This run uses the ASAP7 PDK with modified .lib files. The gates' delay, capacitance and power values were changed, so the results differ from those of the original ASAP7. The other PDK files (.lef, .gds, wire RC) are unchanged.

==> src/rtl/pattern_seq_detector_pkg.sv <==
// Shared constants for the serial pattern detector.
// Default geometry and overlap-mode encodings.
package pattern_det_pkg;

   localparam int         DEF_PAT_LEN = 3;
   localparam logic [2:0] DEF_PATTERN = 3'b111;
   localparam int         DEF_CNT_W   = 8;

   localparam bit OVL_OFF = 1'b0;
   localparam bit OVL_ON  = 1'b1;

endpackage

==> src/rtl/pattern_seq_detector_if.sv <==
// Stream, config and status bundle of the detector.
// master drives the stream; slave is the detector.
interface pattern_seq_detector_if #(
   parameter int PAT_LEN = 3,
   parameter int CNT_W   = 8
);

   logic               en;
   logic               din;
   logic               clr;
   logic               cfg_load;
   logic [PAT_LEN-1:0] cfg_pattern;
   logic               cfg_overlap;
   logic               match;
   logic [CNT_W-1:0]   match_cnt;
   logic               cnt_sat;

   modport master (
      output en, din, clr, cfg_load,
      output cfg_pattern, cfg_overlap,
      input  match, match_cnt, cnt_sat
   );

   modport slave (
      input  en, din, clr, cfg_load,
      input  cfg_pattern, cfg_overlap,
      output match, match_cnt, cnt_sat
   );

endinterface

==> src/rtl/pattern_seq_detector_sat_counter.sv <==
// Saturating up-counter with synchronous clear.
// sat flags the all-ones value; clr wins over inc.
module sat_counter #(
   parameter int W = 8
) (
   input  logic         clk,
   input  logic         rst_n,
   input  logic         inc,
   input  logic         clr,
   output logic [W-1:0] cnt,
   output logic         sat
);

   logic [W-1:0] cnt_q;

   // count up on inc, stick at all-ones
   always_ff @(posedge clk or negedge rst_n) begin
      if (!rst_n)
         cnt_q <= '0;
      else if (clr)
         cnt_q <= '0;
      else if (inc && !(&cnt_q))
         cnt_q <= cnt_q + 1'b1;
   end

   assign cnt = cnt_q;
   assign sat = &cnt_q;

endmodule

==> src/rtl/pattern_seq_detector.sv <==
// Configurable serial bit-pattern detector.
// Registered match pulse plus saturating match count.
module pattern_seq_detector
   import pattern_det_pkg::*;
#(
   parameter int                 PAT_LEN = DEF_PAT_LEN,
   parameter logic [PAT_LEN-1:0] PATTERN = PAT_LEN'(DEF_PATTERN),
   parameter bit                 OVERLAP = OVL_OFF,
   parameter int                 CNT_W   = DEF_CNT_W
) (
   input logic                    clk,
   input logic                    rst_n,
   pattern_seq_detector_if.slave  bus
);

   localparam int FW = $clog2(PAT_LEN + 1);
   localparam logic [FW-1:0] FULL = FW'(PAT_LEN);

   logic [PAT_LEN-1:0] pat_q;
   logic               ovl_q;
   logic [PAT_LEN-1:0] hist;
   logic [FW-1:0]      fill;
   logic               match_q;

   logic [PAT_LEN-1:0] nh;
   logic [FW-1:0]      nf;
   logic               flush;
   logic               hit;
   logic [CNT_W-1:0]   cnt;
   logic               sat;

   // candidate history/fill and hit detection for an accepted bit
   always_comb begin
      nh    = {hist[PAT_LEN-2:0], bus.din};
      nf    = (fill == FULL) ? fill : fill + 1'b1;
      flush = bus.clr || bus.cfg_load;
      hit   = bus.en && !flush && (nf == FULL) && (nh == pat_q);
   end

   // pattern and overlap configuration registers
   always_ff @(posedge clk or negedge rst_n) begin
      if (!rst_n) begin
         pat_q <= PATTERN;
         ovl_q <= OVERLAP;
      end else if (bus.cfg_load) begin
         pat_q <= bus.cfg_pattern;
         ovl_q <= bus.cfg_overlap;
      end
   end

   // shift history, fill level and registered match pulse
   always_ff @(posedge clk or negedge rst_n) begin
      if (!rst_n) begin
         hist    <= '0;
         fill    <= '0;
         match_q <= 1'b0;
      end else if (flush) begin
         hist    <= '0;
         fill    <= '0;
         match_q <= 1'b0;
      end else if (bus.en) begin
         hist    <= nh;
         fill    <= (hit && ovl_q == OVL_OFF) ? '0 : nf;
         match_q <= hit;
      end else begin
         match_q <= 1'b0;
      end
   end

   sat_counter #(
      .W (CNT_W)
   ) u_cnt (
      .clk   (clk),
      .rst_n (rst_n),
      .inc   (hit),
      .clr   (bus.clr),
      .cnt   (cnt),
      .sat   (sat)
   );

   assign bus.match     = match_q;
   assign bus.match_cnt = cnt;
   assign bus.cnt_sat   = sat;

endmodule
==> src/flat_wrapper.sv <==
// flat-port wrapper written by rule: the top's interface ports become plain ports
module pattern_seq_detector_flat import pattern_det_pkg::*;
#(
   parameter int                 PAT_LEN = DEF_PAT_LEN,
   parameter logic [PAT_LEN-1:0] PATTERN = PAT_LEN'(DEF_PATTERN),
   parameter bit                 OVERLAP = OVL_OFF,
   parameter int                 CNT_W   = DEF_CNT_W
)
  (clk, rst_n, bus_en, bus_din, bus_clr, bus_cfg_load, bus_cfg_pattern, bus_cfg_overlap, bus_match, bus_match_cnt, bus_cnt_sat);
  pattern_seq_detector_if #(.PAT_LEN(PAT_LEN), .CNT_W(CNT_W)) bus_i ();
  input logic clk;
  input logic rst_n;
  input wire logic [$bits(bus_i.en)-1:0] bus_en;
  input wire logic [$bits(bus_i.din)-1:0] bus_din;
  input wire logic [$bits(bus_i.clr)-1:0] bus_clr;
  input wire logic [$bits(bus_i.cfg_load)-1:0] bus_cfg_load;
  input wire logic [$bits(bus_i.cfg_pattern)-1:0] bus_cfg_pattern;
  input wire logic [$bits(bus_i.cfg_overlap)-1:0] bus_cfg_overlap;
  output wire logic [$bits(bus_i.match)-1:0] bus_match;
  output wire logic [$bits(bus_i.match_cnt)-1:0] bus_match_cnt;
  output wire logic [$bits(bus_i.cnt_sat)-1:0] bus_cnt_sat;
  assign bus_i.en = bus_en;
  assign bus_i.din = bus_din;
  assign bus_i.clr = bus_clr;
  assign bus_i.cfg_load = bus_cfg_load;
  assign bus_i.cfg_pattern = bus_cfg_pattern;
  assign bus_i.cfg_overlap = bus_cfg_overlap;
  assign bus_match = bus_i.match;
  assign bus_match_cnt = bus_i.match_cnt;
  assign bus_cnt_sat = bus_i.cnt_sat;
  pattern_seq_detector #(.PAT_LEN(PAT_LEN), .PATTERN(PATTERN), .OVERLAP(OVERLAP), .CNT_W(CNT_W)) u_core (.clk(clk), .rst_n(rst_n), .bus(bus_i));
endmodule
==> config.mk <==
export PLATFORM = asap7
export DESIGN_NAME = pattern_seq_detector_flat
export DESIGN_NICKNAME = d
export VERILOG_FILES = /design/src/rtl/pattern_seq_detector_pkg.sv /design/src/rtl/pattern_seq_detector_if.sv /design/src/rtl/pattern_seq_detector_sat_counter.sv /design/src/rtl/pattern_seq_detector.sv /design/src/flat_wrapper.sv
export SDC_FILE = /design/constraint.sdc
export NUM_CORES = 1
export LEC_CHECK = 0
export BC_NLDM_LIB_FILES = /design/modified/asap7sc7p5t_AO_RVT_FF_nldm_211120.lib /design/modified/asap7sc7p5t_INVBUF_RVT_FF_nldm_220122.lib /design/modified/asap7sc7p5t_OA_RVT_FF_nldm_211120.lib /design/modified/asap7sc7p5t_SIMPLE_RVT_FF_nldm_211120.lib /design/modified/asap7sc7p5t_SEQ_RVT_FF_nldm_220123.lib
export BUFFER_PORTS_ARGS = -buffer_cell BUFx2_ASAP7_75t_R
export CAP_MARGIN = 20
export CORE_MARGIN = 1.2
export CORE_UTILIZATION = 50
export CORNER = BC
export DETAILED_ROUTE_END_ITERATION = 10
export PLACE_DENSITY = 0.87
export SYNTH_ARGS = -nofsm -noshare
export SYNTH_HDL_FRONTEND = slang
export SYNTH_SLANG_ARGS = --single-unit
==> constraint.sdc <==
# times in ps, capacitances in fF
create_clock -name clk -period 126 [get_ports clk]
set_input_delay 12.6 -clock clk [delete_from_list [all_inputs] [get_ports clk]]
set_output_delay 12.6 -clock clk [all_outputs]
set_load 3 [all_outputs]
==> asap7_excerpts/config.mk <==
# Excerpt of asap7/config.mk
# The design's config.mk overrides what is set with ?=.
export DONT_USE_CELLS          = *x1p*_ASAP7* *xp*_ASAP7*
export DONT_USE_CELLS          += SDF* ICG*
export PLACE_DENSITY ?= 0.60
export MIN_ROUTING_LAYER       ?= M2
export MIN_CLK_ROUTING_LAYER   ?= M4
export MAX_ROUTING_LAYER       ?= M7
==> asap7_excerpts/tech.lef <==
# Excerpt of asap7/lef/asap7_tech_1x_201209.lef
LAYER M1
  TYPE ROUTING ;
  DIRECTION VERTICAL ;
  PITCH 0.036 ;
  WIDTH 0.018 ;
END M1
LAYER M2
  TYPE ROUTING ;
  DIRECTION HORIZONTAL ;
  WIDTH 0.018 ;
  PITCH 0.045 0.036 ;
END M2
LAYER M3
  TYPE ROUTING ;
  DIRECTION VERTICAL ;
  PITCH 0.036 ;
  WIDTH 0.018 ;
END M3
LAYER M4
  TYPE ROUTING ;
  DIRECTION HORIZONTAL ;
  PITCH 0.048 ;
  WIDTH 0.024 ;
END M4
LAYER M5
  TYPE ROUTING ;
  DIRECTION VERTICAL ;
  PITCH 0.048 ;
  WIDTH 0.024 ;
END M5
LAYER M6
  TYPE ROUTING ;
  DIRECTION HORIZONTAL ;
  PITCH 0.064 ;
  WIDTH 0.032 ;
END M6
LAYER M7
  TYPE ROUTING ;
  DIRECTION VERTICAL ;
  PITCH 0.064 ;
  WIDTH 0.032 ;
  TYPE ROUTING ;
  DIRECTION VERTICAL ;
END M7
# Excerpt of asap7/lef/asap7sc7p5t_28_R_1x_220121a.lef
SITE asap7sc7p5t
  CLASS CORE ;
  SIZE 0.054 BY 0.270 ;
END asap7sc7p5t
==> asap7_excerpts/setRC.tcl <==
# Excerpt of asap7/setRC.tcl
# kohm/um and fF/um, for estimates until the routed wires are extracted.
set_layer_rc -layer M2 -resistance 4.62311E-02 -capacitance 1.84542E-01
set_layer_rc -layer M3 -resistance 3.63251E-02 -capacitance 1.53955E-01
set_layer_rc -layer M4 -resistance 2.03083E-02 -capacitance 1.89434E-01
set_layer_rc -layer M5 -resistance 1.93005E-02 -capacitance 1.71593E-01
set_layer_rc -layer M6 -resistance 1.18619E-02 -capacitance 1.76146E-01
set_layer_rc -layer M7 -resistance 1.25311E-02 -capacitance 1.47030E-01
set_wire_rc -signal -resistance 3.23151E-02 -capacitance 1.73323E-01
set_wire_rc -clock -resistance 5.13971E-02 -capacitance 1.44549E-01
==> asap7_excerpts/modified/cells.lib <==
/* modified .lib (not the original values) */
/* An excerpt, not the whole library; the values are the modified ones that the flow read. It holds,
   for a selection of cell families, the type with the most instances after synthesis. Some cells of
   the worst setup path after synthesis are included. Some of that path's arcs have their delay
   table, with only the index points near the path's slews and loads. Further tables are examples,
   with their first few index points only. All files have the units and conditions of the first.
   Everything else is left out. */
/* /design/modified/asap7sc7p5t_AO_RVT_FF_nldm_211120.lib (modified) */
library (asap7sc7p5t_AO_RVT_FF_nldm_211120) {
  delay_model : table_lookup;
  capacitive_load_unit (1,ff);
  leakage_power_unit : "1pW";
  time_unit : "1ps";
  voltage_unit : "1V";
  nom_voltage : 0.77;
  lu_table_template (delay_template_7x7_x1) {
    variable_1 : input_net_transition;
    variable_2 : total_output_net_capacitance;
  }
  cell (AO21x1_ASAP7_75t_R) {
    area : 0.08748;
    leakage_power () {
      value : 48.3889;
    }
    pin (Y) {
      direction : output;
      function : "(A1 * A2) + (B)";
      max_capacitance : 46.08;
      timing () {
        related_pin : "A1";
        timing_sense : positive_unate;
        timing_type : combinational;
        cell_rise (delay_template_7x7_x1) {
          index_1 ("5, 10");
          index_2 ("0.72, 1.44");
          values ( \
            "7.99858, 9.47414", \
            "8.5681, 10.0461" \
          );
        }
      }
    }
    pin (A1) {
      direction : input;
      capacitance : 0.75641;
    }
    pin (A2) {
      direction : input;
      capacitance : 0.773691;
    }
    pin (B) {
      direction : input;
      capacitance : 0.774045;
    }
  }
}
/* /design/modified/asap7sc7p5t_INVBUF_RVT_FF_nldm_220122.lib (modified) */
library (asap7sc7p5t_INVBUF_RVT_FF_nldm_211120) {
  lu_table_template (delay_template_7x7_x1) {
    variable_1 : input_net_transition;
    variable_2 : total_output_net_capacitance;
  }
  power_lut_template (power_template_7x7_x1) {
    variable_1 : input_transition_time;
    variable_2 : total_output_net_capacitance;
  }
  cell (BUFx12f_ASAP7_75t_R) {
    area : 0.26244;
    leakage_power () {
      value : 433.144;
    }
    pin (Y) {
      direction : output;
      function : "A";
      max_capacitance : 368.64;
      timing () {
        related_pin : "A";
        timing_sense : positive_unate;
        timing_type : combinational;
        cell_rise (delay_template_7x7_x1) {
          index_1 ("5, 10, 20");
          index_2 ("5.76, 11.52, 23.04");
          values ( \
            "6.35553, 7.35961, 9.09565", \
            "7.17665, 8.17852, 9.91305", \
            "8.52028, 9.5337, 11.2756" \
          );
        }
      }
    }
    pin (A) {
      direction : input;
      capacitance : 3.04405;
    }
  }
  cell (INVx1_ASAP7_75t_R) {
    area : 0.04374;
    leakage_power () {
      value : 28.0499;
    }
    pin (Y) {
      direction : output;
      function : "!A";
      max_capacitance : 46.08;
      timing () {
        related_pin : "A";
        timing_sense : negative_unate;
        timing_type : combinational;
        cell_rise (delay_template_7x7_x1) {
          index_1 ("5, 10, 20");
          index_2 ("0.72, 1.44, 2.88");
          values ( \
            "3.4492, 4.76071, 7.32886", \
            "4.43076, 5.87751, 8.43409", \
            "5.81985, 7.74158, 10.7698" \
          );
        }
      }
      internal_power () {
        related_pin : "A";
        rise_power (power_template_7x7_x1) {
          index_1 ("5, 10");
          index_2 ("0.72, 1.44");
          values ( \
            "0.196704, 0.202587", \
            "0.189392, 0.192932" \
          );
        }
      }
    }
    pin (A) {
      direction : input;
      capacitance : 0.683716;
    }
  }
}
/* /design/modified/asap7sc7p5t_OA_RVT_FF_nldm_211120.lib (modified) */
library (asap7sc7p5t_OA_RVT_FF_nldm_211120) {
  lu_table_template (delay_template_7x7_x1) {
    variable_1 : input_net_transition;
    variable_2 : total_output_net_capacitance;
  }
  cell (OA21x2_ASAP7_75t_R) {
    area : 0.10206;
    leakage_power () {
      value : 127.864;
    }
    pin (Y) {
      direction : output;
      function : "(A1 * B) + (A2 * B)";
      max_capacitance : 92.16;
      timing () {
        related_pin : "A1";
        timing_sense : positive_unate;
        timing_type : combinational;
        cell_rise (delay_template_7x7_x1) {
          index_1 ("5, 10");
          index_2 ("1.44, 2.88");
          values ( \
            "12.3085, 14.3", \
            "13.4586, 15.4506" \
          );
        }
      }
    }
    pin (A1) {
      direction : input;
      capacitance : 0.810048;
    }
    pin (A2) {
      direction : input;
      capacitance : 0.849522;
    }
    pin (B) {
      direction : input;
      capacitance : 0.833581;
    }
  }
  cell (OA31x2_ASAP7_75t_R) {
    area : 0.2187;
    pin (Y) {
      direction : output;
      function : "(A1 * B1) + (A2 * B1) + (A3 * B1)";
      max_capacitance : 92.16;
      timing () {
        related_pin : "A3";
        timing_sense : positive_unate;
        timing_type : combinational;
        cell_rise (delay_template_7x7_x1) {
          index_1 ("10, 20, 40");
          index_2 ("1.44, 2.88, 5.76");
          values ( \
            "15.3187, 17.4276, 20.9736", \
            "17.5178, 19.615, 23.1531", \
            "20.9255, 23.0598, 26.7055" \
          );
        }
      }
    }
    pin (A1) {
      direction : input;
      capacitance : 1.27969;
    }
    pin (A2) {
      direction : input;
      capacitance : 1.28533;
    }
    pin (A3) {
      direction : input;
      capacitance : 1.51788;
    }
    pin (B1) {
      direction : input;
      capacitance : 0.728575;
    }
  }
  cell (OAI21x1_ASAP7_75t_R) {
    area : 0.11664;
    pin (Y) {
      direction : output;
      function : "(!A1 * !A2) + (!B)";
      max_capacitance : 46.08;
      timing () {
        related_pin : "A2";
        timing_sense : negative_unate;
        timing_type : combinational;
        cell_rise (delay_template_7x7_x1) {
          index_1 ("5, 10, 20");
          index_2 ("0.72, 1.44, 2.88, 5.76");
          values ( \
            "5.94554, 7.41031, 10.2914, 16.0102", \
            "6.86161, 8.34717, 11.241, 16.9681", \
            "8.28539, 9.98228, 13.1109, 18.8661" \
          );
        }
      }
    }
    pin (A1) {
      direction : input;
      capacitance : 1.62337;
    }
    pin (A2) {
      direction : input;
      capacitance : 1.41339;
    }
    pin (B) {
      direction : input;
      capacitance : 1.80635;
    }
  }
}
/* /design/modified/asap7sc7p5t_SIMPLE_RVT_FF_nldm_211120.lib (modified) */
library (asap7sc7p5t_SIMPLE_RVT_FF_nldm_250407) {
  lu_table_template (delay_template_7x7) {
    variable_1 : input_net_transition;
    variable_2 : total_output_net_capacitance;
  }
  power_lut_template (power_template_7x7) {
    variable_1 : input_transition_time;
    variable_2 : total_output_net_capacitance;
  }
  cell (AND4x1_ASAP7_75t_R) {
    area : 0.10206;
    cell_leakage_power : 58.415;
    leakage_power () {
      value : 58.415;
    }
    pin (Y) {
      direction : output;
      function : "(A * B * C * D)";
      max_capacitance : 46.08;
      timing () {
        related_pin : "A";
        timing_sense : positive_unate;
        timing_type : combinational;
        cell_rise (delay_template_7x7) {
          index_1 ("5, 10");
          index_2 ("0.72, 1.44, 2.88");
          values ( \
            "14.6564, 16.8781, 20.6075", \
            "15.5478, 17.7684, 21.4885" \
          );
        }
      }
    }
    pin (A) {
      direction : input;
      capacitance : 0.815412;
    }
    pin (B) {
      direction : input;
      capacitance : 0.761185;
    }
    pin (C) {
      direction : input;
      capacitance : 0.759018;
    }
    pin (D) {
      direction : input;
      capacitance : 0.781269;
    }
  }
  cell (NAND2x1_ASAP7_75t_R) {
    area : 0.08748;
    cell_leakage_power : 52.5764;
    leakage_power () {
      value : 52.5764;
    }
    pin (Y) {
      direction : output;
      function : "(!A) + (!B)";
      max_capacitance : 46.08;
      timing () {
        related_pin : "A";
        timing_sense : negative_unate;
        timing_type : combinational;
        cell_rise (delay_template_7x7) {
          index_1 ("5, 10");
          index_2 ("0.72, 1.44, 2.88");
          values ( \
            "6.82435, 8.58634, 12.0114", \
            "8.2667, 10.0392, 13.4876" \
          );
        }
      }
    }
    pin (A) {
      direction : input;
      capacitance : 1.11135;
    }
    pin (B) {
      direction : input;
      capacitance : 1.11297;
    }
  }
  cell (NOR2x1_ASAP7_75t_R) {
    area : 0.08748;
    cell_leakage_power : 38.992;
    leakage_power () {
      value : 38.992;
    }
    pin (Y) {
      direction : output;
      function : "(!A * !B)";
      max_capacitance : 46.08;
      timing () {
        related_pin : "A";
        timing_sense : negative_unate;
        timing_type : combinational;
        cell_rise (delay_template_7x7) {
          index_1 ("5, 10, 20");
          index_2 ("0.72, 1.44");
          values ( \
            "5.21697, 6.66946", \
            "6.15405, 7.6529", \
            "7.36131, 9.14835" \
          );
        }
      }
    }
    pin (A) {
      direction : input;
      capacitance : 1.07855;
    }
    pin (B) {
      direction : input;
      capacitance : 1.09315;
    }
  }
  cell (OR3x1_ASAP7_75t_R) {
    area : 0.08748;
    cell_leakage_power : 71.3506;
    leakage_power () {
      value : 71.3506;
    }
    pin (Y) {
      direction : output;
      function : "(A) + (B) + (C)";
      max_capacitance : 46.08;
      internal_power () {
        related_pin : "C";
        rise_power (power_template_7x7) {
          index_1 ("5, 10, 20");
          index_2 ("0.72, 1.44");
          values ( \
            "0.543379, 0.561161", \
            "0.529852, 0.543992", \
            "0.517163, 0.529807" \
          );
        }
      }
    }
    pin (A) {
      direction : input;
      capacitance : 0.790971;
    }
    pin (B) {
      direction : input;
      capacitance : 0.741956;
    }
    pin (C) {
      direction : input;
      capacitance : 0.781984;
    }
  }
  cell (OR4x2_ASAP7_75t_R) {
    area : 0.11664;
    pin (Y) {
      direction : output;
      function : "(A) + (B) + (C) + (D)";
      max_capacitance : 92.16;
      timing () {
        related_pin : "A";
        timing_sense : positive_unate;
        timing_type : combinational;
        cell_fall (delay_template_7x7) {
          index_1 ("20, 40");
          index_2 ("5.76, 11.52, 23.04");
          values ( \
            "25.2443, 30.6521, 39.99", \
            "28.769, 34.1812, 43.5409" \
          );
        }
      }
    }
    pin (A) {
      direction : input;
      capacitance : 0.794913;
    }
    pin (B) {
      direction : input;
      capacitance : 0.742904;
    }
    pin (C) {
      direction : input;
      capacitance : 0.740136;
    }
    pin (D) {
      direction : input;
      capacitance : 0.761955;
    }
  }
  cell (TIEHIx1_ASAP7_75t_R) {
    area : 0.04374;
    cell_leakage_power : 0.553501;
    leakage_power () {
      value : 0.553501;
    }
    pin (H) {
      direction : output;
      function : "1";
    }
  }
  cell (XNOR2x2_ASAP7_75t_R) {
    area : 0.16038;
    cell_leakage_power : 117.317;
    leakage_power () {
      value : 117.317;
    }
    pin (Y) {
      direction : output;
      function : "(A * B) + (!A * !B)";
      max_capacitance : 92.16;
      timing () {
        related_pin : "A";
        timing_sense : non_unate;
        timing_type : combinational;
        cell_rise (delay_template_7x7) {
          index_1 ("5, 10");
          index_2 ("1.44, 2.88, 5.76");
          values ( \
            "12.6485, 14.0316, 16.5148", \
            "13.3533, 14.7397, 17.2204" \
          );
        }
      }
    }
    pin (A) {
      direction : input;
      capacitance : 1.43938;
    }
    pin (B) {
      direction : input;
      capacitance : 1.34907;
    }
  }
}
/* /design/modified/asap7sc7p5t_SEQ_RVT_FF_nldm_220123.lib (modified) */
library (asap7sc7p5t_SEQ_RVT_FF_nldm_220123) {
  lu_table_template (delay_template_7x7) {
    variable_1 : input_net_transition;
    variable_2 : total_output_net_capacitance;
  }
  power_lut_template (passive_power_template_7x1) {
    variable_1 : input_transition_time;
  }
  cell (DFFASRHQNx1_ASAP7_75t_R) {
    area : 0.37908;
    leakage_power () {
      value : 190.671;
    }
    pin (QN) {
      direction : output;
      function : "IQN";
      max_capacitance : 46.08;
      timing () {
        related_pin : "CLK";
        timing_sense : non_unate;
        timing_type : rising_edge;
        cell_fall (delay_template_7x7) {
          index_1 ("5, 10");
          index_2 ("2.88, 5.76");
          values ( \
            "46.7566, 56.3899", \
            "48.2945, 57.9249" \
          );
        }
      }
    }
    pin (CLK) {
      direction : input;
      capacitance : 0.649066;
      internal_power () {
        when : "(!D * !RESETN * !SETN * !QN)";
        rise_power (passive_power_template_7x1) {
          index_1 ("5, 10, 20");
          values ( \
            "0.55527, 0.547236, 0.539454" \
          );
        }
      }
    }
    pin (D) {
      direction : input;
      capacitance : 0.804223;
    }
    pin (RESETN) {
      direction : input;
      capacitance : 1.03575;
    }
    pin (SETN) {
      direction : input;
      capacitance : 1.50215;
    }
    ff (IQN,IQNN) {
      clear : "!SETN";
      clocked_on : "CLK";
      next_state : "!D";
      preset : "!RESETN";
    }
  }
}
Results with the modified .lib:
# --- After elaboration in Yosys (flattened, before gate mapping) ---
# Index checks and enable logic that the tools add are counted.
totals:
  reg_bits: 17
  inputBits: 10
  out_inout_bits: 10
  wordCells: 33
classes:
  add_sub_neg: 2
  n_eq_ne: 3
  mux: 10
  bitwise_logic: 1
  n_reduce_logical: 11
op_table:
  columns: ["operator", "count"]
  rows:
  - ["$mux W8", 2]
  - ["$mux W2", 6]
  - ["$add A8 B1 Y8 const B", 1]
  - ["$reduce_and A8 Y1", 1]
  - ["$logic_and A1 B1 Y1", 5]
  - ["$eq A2 B2 Y1 const B", 2]
  - ["$reduce_bool A2 Y1", 2]
  - ["$eq A3 B3 Y1", 1]
  - ["$add A2 B1 Y2 const B", 1]
  - ["$logic_not A1 Y1", 2]
  - ["$mux W1", 2]
  - ["$logic_or A1 B1 Y1", 1]
  - ["$not A1 Y1", 1]

# --- Longest topological paths before layout ---
depth:
  depth_word: 9
  depth_mapped: 5

# --- By module ---
# A second synthesis with hierarchy kept.
hier_totals:
  hier_cells: 85
  hier_area_um2: 13.166
modules_own_cells:
  columns: ["mod", "n_inst", "cells_per_inst", "area_per_inst_um2", "seq_area_each_um2"]
  rows:
  - ["pattern_seq_detector", 1, 41, 6.605, 3.412]
  - ["sat_counter", 1, 44, 6.561, 3.033]

# --- Worst setup path before layout ---
# No wires, ideal clock.
synth_path:
  path_kind: "register -> register"
  start: "reg u_core.u_cnt.cnt_q[4], in the netlist u_core.u_cnt.cnt[4]"
  end: "reg u_core.u_cnt.cnt_q[3], in the netlist u_core.u_cnt.cnt[3]"
  arrival_time_ps: 122.0
  required_ps: 111.4
  setup_slack_ps: -10.5
  path_stages_with_launch: 5
  period_less_slack_ps: 136.5
  path_cell_list: "DFFASRHQNx1 -> OR4x2 -> OAI21x1 -> OA31x2 -> OA21x2"
synth_via:
  elab_chain_cells: 4
synth_rtl:
  columns: ["element", "line", "text"]
  rows:
  - ["start: declaration", "pattern_seq_detector_sat_counter.sv:14", "logic [W-1:0] cnt_q;"]
  - ["start signal: assignment", "pattern_seq_detector_sat_counter.sv:23", "cnt_q <= cnt_q + 1'b1;"]
  - ["$reduce_and A8 Y1", "pattern_seq_detector_sat_counter.sv:22", "else if (inc && !(&cnt_q))"]
  - ["$logic_not A1 Y1", "pattern_seq_detector_sat_counter.sv:22", null]
  - ["$logic_and A1 B1 Y1", "pattern_seq_detector_sat_counter.sv:22", null]
  - ["$reduce_bool A2 Y1 (no line)", null, null]
# Every way passes these cells.
# A chain may end at the register's enable or synchronous reset.

# --- Worst setup path in the final report ---
layout_path:
  start: "reg u_core.pat_q[2]"
  end: "reg u_core.u_cnt.cnt_q[2], in the netlist u_core.u_cnt.cnt[2]"
layout_via:
  elab_chain_cells: 4
layout_rtl:
  columns: ["element", "line", "text"]
  rows:
  - ["start: declaration", "pattern_seq_detector.sv:19", "logic [PAT_LEN-1:0] pat_q;"]
  - ["start signal: assignment", "pattern_seq_detector.sv:46", "pat_q <= bus.cfg_pattern;"]
  - ["$eq A3 B3 Y1", "pattern_seq_detector.sv:37", "hit = bus.en && !flush && (nf == FULL) && (nh == pat_q);"]
  - ["$logic_and A1 B1 Y1", "pattern_seq_detector.sv:37", null]
  - ["$logic_and A1 B1 Y1", "pattern_seq_detector_sat_counter.sv:22", null]
  - ["$reduce_bool A2 Y1 (no line)", null, null]
# Every way passes these cells.

# --- The excerpt's cells in the synthesized netlist ---
synth_cells_by_type:
  columns: ["lib_cell", "count", "total_area_um2"]
  rows:
  - ["DFFASRHQNx1", 17, 6.444]
  - ["INVx1", 16, 0.700]
  - ["OR3x1", 6, 0.525]
  - ["OA21x2", 5, 0.510]
  - ["NAND2x1", 4, 0.350]
  - ["OA31x2", 3, 0.656]
  - ["OAI21x1", 3, 0.350]
  - ["AND4x1", 3, 0.306]
  - ["AO21x1", 3, 0.262]
  - ["NOR2x1", 3, 0.262]
  - ["XNOR2x2", 2, 0.321]
  - ["OR4x2", 2, 0.233]
  - ["BUFx12f", 1, 0.262]
  - ["TIEHIx1", 1, 0.044]
  - ["types not in the excerpt (19)", 30, 4.155]
  - ["total", 99, 15.382]

# --- Slew, load and delay along the worst setup path after synthesis ---
# No wires, ideal clock.
synth_launch:
  path_kind: "register -> register"
  launch_clk_at_ps: 0.0
synth_path_arcs:
  columns: ["lib_cell", "arc", "edge_in_out", "input_slew_ps", "load_cap_fF", "arc_delay_ps"]
  rows:
  - ["DFFASRHQNx1", "CLK to QN", "rise to fall", 0.0, 5.24, 53.1]
  - ["OR4x2", "A to Y", "fall to fall", 38.0, 6.83, 29.4]
  - ["OAI21x1", "A2 to Y", "fall to rise", 16.4, 2.28, 11.2]
  - ["OA31x2", "A3 to Y", "rise to rise", 19.7, 0.80, 16.5]
  - ["OA21x2", "A1 to Y", "rise to rise", 6.2, 0.80, 11.7]
synth_capture:
  arrival_time_ps: 122.0
  required_ps: 111.4
  setup_slack_ps: -10.5

Results with the modified .lib:
==> insert_results.sql <==
INSERT INTO impl_metrics (metric_group, metric, value, unit) VALUES
('route', 'dr_total_vias', '1234', ''),
('hold_path', 'hold_class', 'primary input to flip-flop', ''),
('run_status', 'failed_checks', 'setup timing', ''),
('worst_setup_path', 'crit_path_required_time', '133', 'ps'),
('route', 'm3RoutedLength', '172', 'um'),
('floorplan', 'die_w', '7.946', 'um'),
('worst_setup_path', 'critical_path_peak_fanout', '4', ''),
('synthesis', 'asyncSetResetFlopFracSynth', '100.0', '%'),
('power_and_ir_drop', 'power.leakage', '11.52', 'nW'),
('clock_network', 'numClockSinks', '17', ''),
('floorplan', 'fp.dieArea', '63.14', 'sq um'),
('route', 'routed-wl-m4', '32', 'um'),
('synthesis', 'ys_top_cells_by_area', 'DFFASRHQNx1 42%, INVx1 4.5%, OA31x2 4.3%', ''),
('floorplan', 'initial_standard_cell_utilization_of_the_core', '54.98', '%'),
('run_status', 'result_of_the_run', 'complete, but fails checks', ''),
('sta', 'worst-slew-pin-transition', '40.77', 'ps'),
('sta', 'setup_viol_count_final', '9', ''),
('sta', 'rsz0062_at_grt', 'yes', ''),
('route', 'route.antenna.remaining_nets', '0', ''),
('route', 'dr.pass1.iters', '2', ''),
('synthesis', 'netlist.top_cell.by_area', 'DFFASRHQNx1', ''),
('job', 'maxCapViolCount', '0', ''),
('sta', 'timing.slew.headroom', '87.26', '%'),
('worst_setup_path', 'crit_start', 'u_core.pat_q[2]', ''),
('global_routing', 'gr-total-overflow', '0', ''),
('synthesis', 'synth.top_cell.area_share', '41.90', '%'),
('synthesis', 'synth-seq-area-share', '41.90', '%'),
('synthesis', 'ys_warn_count', '1', ''),
('clock_network', 'cts-buffers-inserted', '3', ''),
('clock_network', 'htree_num_levels', '1', ''),
('worst_setup_path', 'regToRegStartpoint', 'u_core.pat_q[2]', ''),
('layout', 'area_grow_syn2layout', '42.27', '%'),
('floorplan', 'coreArea', '27.98', 'sq um'),
('power_and_ir_drop', 'power_density', '22230', 'mW/mm^2'),
('layout', 'final_design_area_no_fill', '21.88', 'sq um'),
('route', 'drt_wirelength', '312', 'um'),
('worst_setup_path', 'timing.critical_path.arrival', '137', 'ps'),
('synthesis', 'ys_dominant_reg_cell', 'DFFASRHQNx1', ''),
('placed_design', 'place_hpwl', '245.5', 'um'),
('synthesis', 'postSynthRegisterBits', '17', ''),
('sta', 'setup_ws', '-4.766', 'ps'),
('placed_design', 'io_buf_count', '19', ''),
('route', 'wl_m2', '98', 'um'),
('worst_setup_path', 'crit_type', 'flip-flop to flip-flop', ''),
('placed_design', 'placement.cell_area', '20.15', 'sq um'),
('synthesis', 'cell_area_synth', '15.38', 'sq um'),
('sta', 'fin_skew', '1.837', 'ps'),
('route', 'drc_violation_count_after_routing', '0', ''),
('global_routing', 'overall_global_routing_resource_usage', '6.588', '%'),
('sta', 'maxSlewViolCount', '0', ''),
('synthesis', 'synth.lib_cells_used.distinct', '33', ''),
('synthesis', 'syn-mean-instance-area', '0.1554', 'sq um'),
('route', 'wl_per_cell', '1.465', 'um'),
('sta', 'clock.fmax', '7647', 'MHz'),
('layout', 'nNetsFinal', '186', ''),
('global_routing', 'vias_in_the_first_global_route', '1221', ''),
('worst_setup_path', 'crit-reg2reg-capture', 'u_core.u_cnt.cnt[2]', ''),
('route', 'via_per_inst', '5.793', ''),
('layout', 'antenna_cells_inserted', '0', ''),
('clock_network', 'clock_tree.root_cell', 'BUFx2', ''),
('clock_network', 'worst_skew_pair_later_pin_latency', '19', 'ps'),
('layout', 'layout.filler_cells', '118', ''),
('worst_setup_path', 'reg2regPathDepth', '6', ''),
('worst_setup_path', 'cp-start-kind', 'flip-flop', ''),
('sta', 'hold_viol_final', '0', ''),
('route', 'drt_first_iter_violations', '11', ''),
('clock_network', 'worst_setup_hold_path_clk_slew', '15', 'ps'),
('sta', 'timing.final.crit_share', '103.8', '%'),
('layout', 'drive_above_1_share', '52.57', '%'),
('synthesis', 'synthCells', '99', ''),
('worst_setup_path', 'r2r_setup_slack', '-5', 'ps');
==> synth_stat cells, types with 2 or more instances <==
master and number:
OR5x1 3, OA31x2 3, XNOR2x2 2, AO21x1 3
OR3x1 6, AND2x2 2, XOR2x2 2, DFFASRHQNx1 17
AOI221x1 2, NAND2x1 4, OAI21x1 3, NOR2x2 2
AND4x1 3, NOR3x1 2, OA21x2 5, OR4x2 2
INVx1 16, OA211x2 3, NOR2x1 3, AND3x1 2
AND4x2 2
==> cells by family (layout without fill, tap and decap cells) <==
family / after synthesis / after routing / synth area share (%)
xor+xnor: 4 / 4 / 4.171
buf+inv: 19 / 79 / 7.773
flops: 17 / 17 / 41.90
other cells: 1 / 17 / 0.2844
simple gates: 36 / 36 / 25.59
compound gates: 22 / 22 / 20.28
==> flip-flops by register name (all words and copies together), names as in the netlist <==
name / flops
u_core.u_cnt.cnt: 8
u_core.pat_q: 3
u_core.fill: 2
u_core.hist: 2
u_core.bus.match: 1
u_core.ovl_q: 1
==> power by group <==
group | total, mW | leakage (nW) | switching, mW | internal (mW)
logic | 0.117 | 9.61 | 0.0507 | 0.0667
registers | 0.223 | 1.77 | 0.00434 | 0.219
clock network | 0.146 | 0.144 | 0.0784 | 0.0675
==> cells in the final DEF (no fill, tap or decap), types with 3 or more instances in the layout <==
| cell | count |
|---|---|
| BUFx3 | 31 |
| BUFx2 | 30 |
| DFFASRHQNx1 | 17 |
| TIEHIx1 | 17 |
| INVx1 | 16 |
| OR3x1 | 6 |
| OA21x2 | 5 |
| NAND2x1 | 4 |
| OR5x1 | 3 |
| OAI21x1 | 3 |
| OA211x2 | 3 |
| AO21x1 | 3 |
| NOR2x1 | 3 |
| OA31x2 | 3 |
| AND4x1 | 3 |
==> critical path, cell delays in order (launching register included) <==
cell and delay, ps:
DFFASRHQNx1 42, BUFx3 10, XNOR2x2 12, AND4x2 22
BUFx3 9, AO31x2 9, AND3x1 14
==> timing repair <==
action | CTS | global route
setup buffers | 7 | 2
setup endpoints to repair | 10 | 10
pin swaps | 12 | 6
hold buffers | 8 | 0
resized for setup | 2 | 0
hold endpoints to repair | 20 | 0
==> how the worst min path moves through the flow <==
stage	start	to	slack [ps]	cells past startpoint
global route	bus_cfg_pattern[2]	u_core.pat_q[2]	0.7	3
detailed placement	rst_n	u_core.u_cnt.cnt[1]	13	1
global placement	rst_n	u_core.u_cnt.cnt[0]	13	1
finish	bus_cfg_load	u_core.pat_q[1]	1	2
CTS	bus_clr	u_core.u_cnt.cnt[7]	1	3
floorplan	rst_n	u_core.pat_q[0]	-13	0
==> area by class of cell <==
type / instances / area (sq um) / share of cell area [%]
tie: 17 / 0.7436 / 3.398
inverter: 16 / 0.6998 / 3.198
timing repair buffer: 59 / 4.899 / 22.39
sequential: 17 / 6.444 / 29.45
multi-input combinational: 62 / 7.698 / 35.18
tap: 38 / 1.108 / 5.063
clock buffer: 4 / 0.2916 / 1.332
==> layer usage <==
metal | up-vias | track usage (%) | share of wire (%)
M3 | 65 | 15.89 | 55
M7 | - | 0 | 0
M6 | 0 | 0 | 0
M1 | 481 | - | -
M2 | 676 | 11.35 | 31
M4 | 12 | 2.371 | 10
M5 | 0 | 2.014 | 2.9
==> stage by stage <==
stage | instances | hold WS [ps] | TNS, ps | utilization, %
2_1_floorplan | 115 | -13.19 | -57.32 | -
3_3_place_gp | 192 | 12.61 | -15.33 | 72.02
6_report | 213 | 1.429 | -23.36 | 78.22
4_1_cts | 211 | 1.209 | -25.11 | 77.59
3_5_place_dp | 192 | 12.60 | -31.68 | 72.02
5_1_grt | 213 | 0.6774 | -43.85 | 78.22
Power figures use the tool's default switching activity.
